===== src/rtl/regfile_pkg.sv =====
// Shared defaults and sizing helper for the scoreboarded register file.
package regfile_pkg;

    localparam int unsigned DATA_W_DEF = 32;
    localparam int unsigned NREGS_DEF  = 16;

    function automatic int unsigned clog2(input int unsigned n);
        int unsigned r;
        r = 0;
        for (int unsigned v = n - 1; v > 0; v = v >> 1) begin
            r = r + 1;
        end
        return r;
    endfunction

endpackage


===== src/rtl/rf_scoreboard.sv =====
// Busy-bit scoreboard: tracks registers with a write in flight and their count.
module rf_scoreboard
    import regfile_pkg::*;
#(
    parameter int unsigned NREGS   = NREGS_DEF,
    parameter bit          ZERO_R0 = 1'b0,
    localparam int unsigned AW     = clog2(NREGS),
    localparam int unsigned PW     = AW + 1
) (
    input  logic          clk,
    input  logic          rst,
    input  logic          wr_en,
    input  logic [AW-1:0] wr_addr,
    input  logic          issue_en,
    input  logic [AW-1:0] issue_addr,
    input  logic [AW-1:0] rs1_addr,
    input  logic [AW-1:0] rs2_addr,
    input  logic [AW-1:0] rd_addr,
    output logic          rs1_busy,
    output logic          rs2_busy,
    output logic          rd_busy,
    output logic          issue_ok,
    output logic [PW-1:0] pending
);

    logic [NREGS-1:0] r_busy;
    logic [PW-1:0]    r_pending;
    logic [NREGS-1:0] w_busy_eff;
    logic [NREGS-1:0] w_busy_nxt;
    logic [NREGS-1:0] w_rise;
    logic [NREGS-1:0] w_fall;
    logic [PW-1:0]    w_pending_nxt;

    // A writeback clears its bit before lookups; a same-cycle issue then re-sets it.
    always_comb begin
        w_busy_eff = r_busy;
        if (wr_en) begin
            w_busy_eff[wr_addr] = 1'b0;
        end
        w_busy_nxt = w_busy_eff;
        if (issue_en) begin
            w_busy_nxt[issue_addr] = 1'b1;
        end
        if (ZERO_R0) begin
            w_busy_nxt[0] = 1'b0;
        end
        w_rise        = w_busy_nxt & ~r_busy;
        w_fall        = r_busy & ~w_busy_nxt;
        w_pending_nxt = r_pending + PW'(|w_rise) - PW'(|w_fall);
    end

    always_ff @(posedge clk) begin
        if (rst) begin
            r_busy    <= '0;
            r_pending <= '0;
        end else begin
            r_busy    <= w_busy_nxt;
            r_pending <= w_pending_nxt;
        end
    end

    assign rs1_busy = w_busy_eff[rs1_addr];
    assign rs2_busy = w_busy_eff[rs2_addr];
    assign rd_busy  = w_busy_eff[rd_addr];
    assign issue_ok = ~w_busy_eff[issue_addr];
    assign pending  = r_pending;

endmodule


===== src/rtl/regfile_sb.sv =====
// Three-read register file with write-through bypass and a busy scoreboard.
module regfile_sb
    import regfile_pkg::*;
#(
    parameter int unsigned DATA_W  = DATA_W_DEF,
    parameter int unsigned NREGS   = NREGS_DEF,
    parameter bit          ZERO_R0 = 1'b0,
    localparam int unsigned AW     = clog2(NREGS)
) (
    input  logic              clk,
    input  logic              rst,
    input  logic [AW-1:0]     rs1_addr,
    input  logic [AW-1:0]     rs2_addr,
    input  logic [AW-1:0]     rd_addr,
    output logic [DATA_W-1:0] rs1_data,
    output logic [DATA_W-1:0] rs2_data,
    output logic [DATA_W-1:0] rd_data,
    output logic              rs1_busy,
    output logic              rs2_busy,
    output logic              rd_busy,
    input  logic              wr_en,
    input  logic [AW-1:0]     wr_addr,
    input  logic [DATA_W-1:0] wr_data,
    input  logic              issue_en,
    input  logic [AW-1:0]     issue_addr,
    output logic              issue_ok,
    output logic [AW:0]       pending
);

    logic [DATA_W-1:0] r_mem [NREGS];
    logic [AW-1:0]     w_raddr [3];
    logic [DATA_W-1:0] w_rdata [3];
    logic              w_wr_mem;

    assign w_wr_mem = wr_en && !(ZERO_R0 && (wr_addr == '0));

    always_ff @(posedge clk) begin
        if (rst) begin
            for (int i = 0; i < NREGS; i++) begin
                r_mem[i] <= '0;
            end
        end else if (w_wr_mem) begin
            r_mem[wr_addr] <= wr_data;
        end
    end

    // Read ports: array, then same-cycle writeback bypass, then hardwired R0.
    always_comb begin
        w_raddr[0] = rs1_addr;
        w_raddr[1] = rs2_addr;
        w_raddr[2] = rd_addr;
        for (int p = 0; p < 3; p++) begin
            w_rdata[p] = r_mem[w_raddr[p]];
            if (wr_en && (wr_addr == w_raddr[p])) begin
                w_rdata[p] = wr_data;
            end
            if (ZERO_R0 && (w_raddr[p] == '0)) begin
                w_rdata[p] = '0;
            end
        end
    end

    assign rs1_data = w_rdata[0];
    assign rs2_data = w_rdata[1];
    assign rd_data  = w_rdata[2];

    rf_scoreboard #(
        .NREGS   (NREGS),
        .ZERO_R0 (ZERO_R0)
    ) u_sb (
        .clk        (clk),
        .rst        (rst),
        .wr_en      (wr_en),
        .wr_addr    (wr_addr),
        .issue_en   (issue_en),
        .issue_addr (issue_addr),
        .rs1_addr   (rs1_addr),
        .rs2_addr   (rs2_addr),
        .rd_addr    (rd_addr),
        .rs1_busy   (rs1_busy),
        .rs2_busy   (rs2_busy),
        .rd_busy    (rd_busy),
        .issue_ok   (issue_ok),
        .pending    (pending)
    );

endmodule


===== config.mk =====
export PLATFORM = asap7
export DESIGN_NAME = regfile_sb
export DESIGN_NICKNAME = d
export VERILOG_FILES = /design/src/rtl/regfile_pkg.sv /design/src/rtl/rf_scoreboard.sv /design/src/rtl/regfile_sb.sv
export SDC_FILE = /design/constraint.sdc
export NUM_CORES = 1
export LEC_CHECK = 0
export BUFFER_PORTS_ARGS = -buffer_cell BUFx4_ASAP7_75t_R
export CORE_ASPECT_RATIO = 1.75
export CORE_UTILIZATION = 63
export CORNER = WC
export DETAILED_ROUTE_END_ITERATION = 8
export GPL_ROUTABILITY_DRIVEN = 0
export PLACE_DENSITY = 0.81
export SETUP_SLACK_MARGIN = 40.0
export SLEW_MARGIN = 20
export SYNTH_ARGS = -nofsm -noshare
export SYNTH_HDL_FRONTEND = slang
export SYNTH_HIERARCHICAL = 1
export SYNTH_MINIMUM_KEEP_SIZE = 0
export SYNTH_SLANG_ARGS = --single-unit
export TNS_END_PERCENT = 30

===== constraint.sdc =====
# times in ps, capacitances in fF
create_clock -name clk -period 930 [get_ports clk]
set_input_delay 186 -clock clk [delete_from_list [all_inputs] [get_ports clk]]
set_output_delay 186 -clock clk [all_outputs]
set_load 1 [all_outputs]

==> impl_metrics.json <==
{
  "ctsResizeCount": 0,
  "hold_viol": 0,
  "grt_pass1_vias": 43200,
  "cp_common_cell": "BUFx4",
  "drive_gt1_frac": 0.374,
  "utilization": 0.645,
  "multi_input_area_sq_um": 365,
  "period_share": 0.937,
  "cpLargestDelayFamily": "simple AND/OR/NAND/NOR gates",
  "cp_max_fo": 30,
  "regArea_sq_um": 155,
  "fmax_mhz": 1150,
  "numPortBuffers": 160,
  "dieArea_sq_mm": 0.00106,
  "vias_per_cell": 10.0,
  "crit_path_start_kind": "primary input",
  "clock_sinks": 533,
  "grt-ovfl-total": 0,
  "yosys-top-cells-area": "DFFHQNx1 (27%), OA211x2 (14%), NAND2x1 (11%)",
  "num_antenna_cells": 0,
  "postSynth.asyncResetShare": 0,
  "worstReg2RegStart": "u_sb/r_busy[13]",
  "crit_required_ps": 744,
  "finalSetupViolCount": 0,
  "yosysSeqAreaShare": 0.267,
  "ir_drop_v": 0.00126,
  "ios": 161,
  "cpPeakStageDelay_ps": 117,
  "cp_cell_sequence": "BUFx4 -> INVx4 -> AO222x2 -> OR4x1 -> AND2x2 -> AO221x1 -> BUFx4",
  "crit_slowest_cell": "OR4x1",
  "synth_ff_type": "DFFHQNx1",
  "synthDistinctLibCells": 47,
  "finalSetupTns_ps": 0,
  "cts_tree": "built",
  "slew_headroom": 0.141,
  "start_util": 0.635,
  "clockBufferDepth": 3,
  "critical_path_class": "primary input to output pin",
  "syn_inst": 5014,
  "critPathLaunch": "wr_addr[2]",
  "core-area_sq_um": 917,
  "synth_seq_cells": 533,
  "vias": 50800,
  "drc": 0,
  "ys_warn_count": 33,
  "htreeDepth": 1,
  "status": "complete, no violations",
  "syn-num-nets": 5071,
  "power.density_mw_per_mm2": 2240,
  "fin_skew_ps": 7.94,
  "cts_hold_buf": 0,
  "min_from": "r_mem[0][19]",
  "wl_mm": 18.4,
  "drt-initial-drc-count": 1716,
  "worstMarginPinSlew_ps": 275,
  "period_needed_ps": 872,
  "maxSlewViolCount": 0,
  "area_growth_pct": 1.49,
  "die_h_um": 42.2,
  "synth.largest_area_cell": "DFFHQNx1",
  "grt_max_degree": 105,
  "end_kind": "output pin",
  "clk_pin_slew_ps": 25,
  "rsz0062_at_grt": "no",
  "hold_slack_ps": 99.2,
  "syn_area_per_cell_sq_um": 0.116,
  "drtPass1Iterations": 6,
  "cts_setup_buffers": 0,
  "grt_pass1_wl_mm": 25.9,
  "placementRows": 148,
  "p_leak_nw": 8010,
  "clk_latency_ps": 153,
  "ff2ff_setup_slack_ps": 285,
  "numCtsBuffers": 29,
  "wire_per_inst_um": 3.62,
  "die_x_um": 25.0,
  "fin_nets": 4813,
  "ant_nets": 0,
  "track_usage": 0.200,
  "synth_top_area_share": 0.267,
  "synth_area_sq_um": 583,
  "dp_hpwl_mm": 11.7,
  "fillers": 5061,
  "hold_class": "register to register",
  "path_buf_inv": 3,
  "max-cap-violations": 0,
  "cts_root_buf": "BUFx8",
  "cp.arrival_ps": 686
}
==> kinds of logic after synthesis <==
logic type | count (synthesis) | share of synthesized area
AOI/OAI and AO/OA | 2165 | 0.414
buffers and inverters | 956 | 0.107
and+or+nand+nor | 1346 | 0.208
xor gates and xnor gates | 13 | 0.00358
DFF | 533 | 0.267
adders and majority gates | 1 | 0.000350
==> synth_stat cells, types with 2 or more instances <==
cell	n
NOR3x1	4
OR5x1	6
OR4x1	19
AO21x1	203
NOR2x1	111
AND2x2	30
DFFHQNx1	533
OA211x2	705
AND2x4	3
OAI21x1	344
OA21x2	618
BUFx12f	2
AOI21x1	13
AOI211x1	3
BUFx3	103
NAND2x1	722
OA31x2	3
BUFx6f	10
OR2x2	7
INVx2	3
XOR2x2	9
NAND2x2	7
AO32x1	170
AOI22x1	3
AND3x1	10
AND4x1	112
OR4x2	4
OR3x1	301
BUFx2	493
AND5x1	4
XNOR2x2	4
AO221x1	97
INVx1	344
==> cell usage in the layout, fill, tap and decap left out, drive strengths merged, types with 3 or more instances in the layout <==
master / count
NAND2: 729
OA211: 705
OA21: 618
DFFHQN: 533
BUF: 365
INV: 354
OAI21: 344
OR3: 301
AO21: 203
AO32: 170
AND4: 113
NOR2: 112
AO221: 97
AND2: 33
OR4: 23
AOI21: 13
AND3: 11
XOR2: 9
OR2: 7
OR5: 7
AND5: 5
NOR3: 4
XNOR2: 4
AOI22: 3
AOI211: 3
OA31: 3
==> power by group <==
| group | leakage, nW | internal, mW | switching [mW] |
|---|---|---|---|
| logic | 6370 | 0.152 | 0.174 |
| registers | 1360 | 0.554 | 0.0147 |
| clock network | 272 | 0.219 | 0.199 |
==> worst paths after layout <==
kind	end	depth (start not counted)
hold reg to reg	r_mem[0][19]	2
hold / removal	r_mem[0][19]	2
setup reg to reg	u_sb/pending[4]	12
setup / recovery	rs1_data[19]	7
==> stage by stage <==
stage / area, sq um / power, mW / std cells / setup WS (ps)
floorplan: 583 / 0.842 / 5014 / 148
CTS: 590 / 1.31 / 5070 / 70.0
detailed placement: 577 / 0.912 / 5017 / 61.8
finish: 591 / 1.32 / 5074 / 58.4
global route: 591 / 1.34 / 5074 / 56.7
global placement: 577 / 0.910 / 5017 / 65.9
==> area by class of cell <==
| class | instances | area share |
|---|---|---|
| Inverter | 347 | 0.0263 |
| Sequential cell | 533 | 0.263 |
| Multi-Input combinational cell | 3525 | 0.617 |
| Clock buffer | 45 | 0.0204 |
| Timing Repair Buffer | 320 | 0.0571 |
| Tap cell | 296 | 0.0146 |
| Clock inverter | 8 | 0.00163 |
==> flip-flops by register name, indices dropped and copies added (netlist names) <==
signal / flops
u_sb/pending: 5
r_mem: 512
u_sb/r_busy: 16
==> metal layers <==
layer	wire length [um]	global-route usage
M7	5	0.000519
M5	1120	0.0749
M3	9550	0.445
M4	3210	0.0458
M6	10	0
M2	4480	0.400
==> worst register-to-register path, delay by kind of cell, from the launching register on <==
kind                     cells  stage delay [ps]
flip-flops                   1               99
adder cells (fa/ha/maj)      1               73
XOR/XNOR                     1               53
AO/OA/AOI/OAI                4              140
AND/OR/NAND/NOR              5              226
buffers and inverters        1               45
Power figures use the tool's default switching activity.
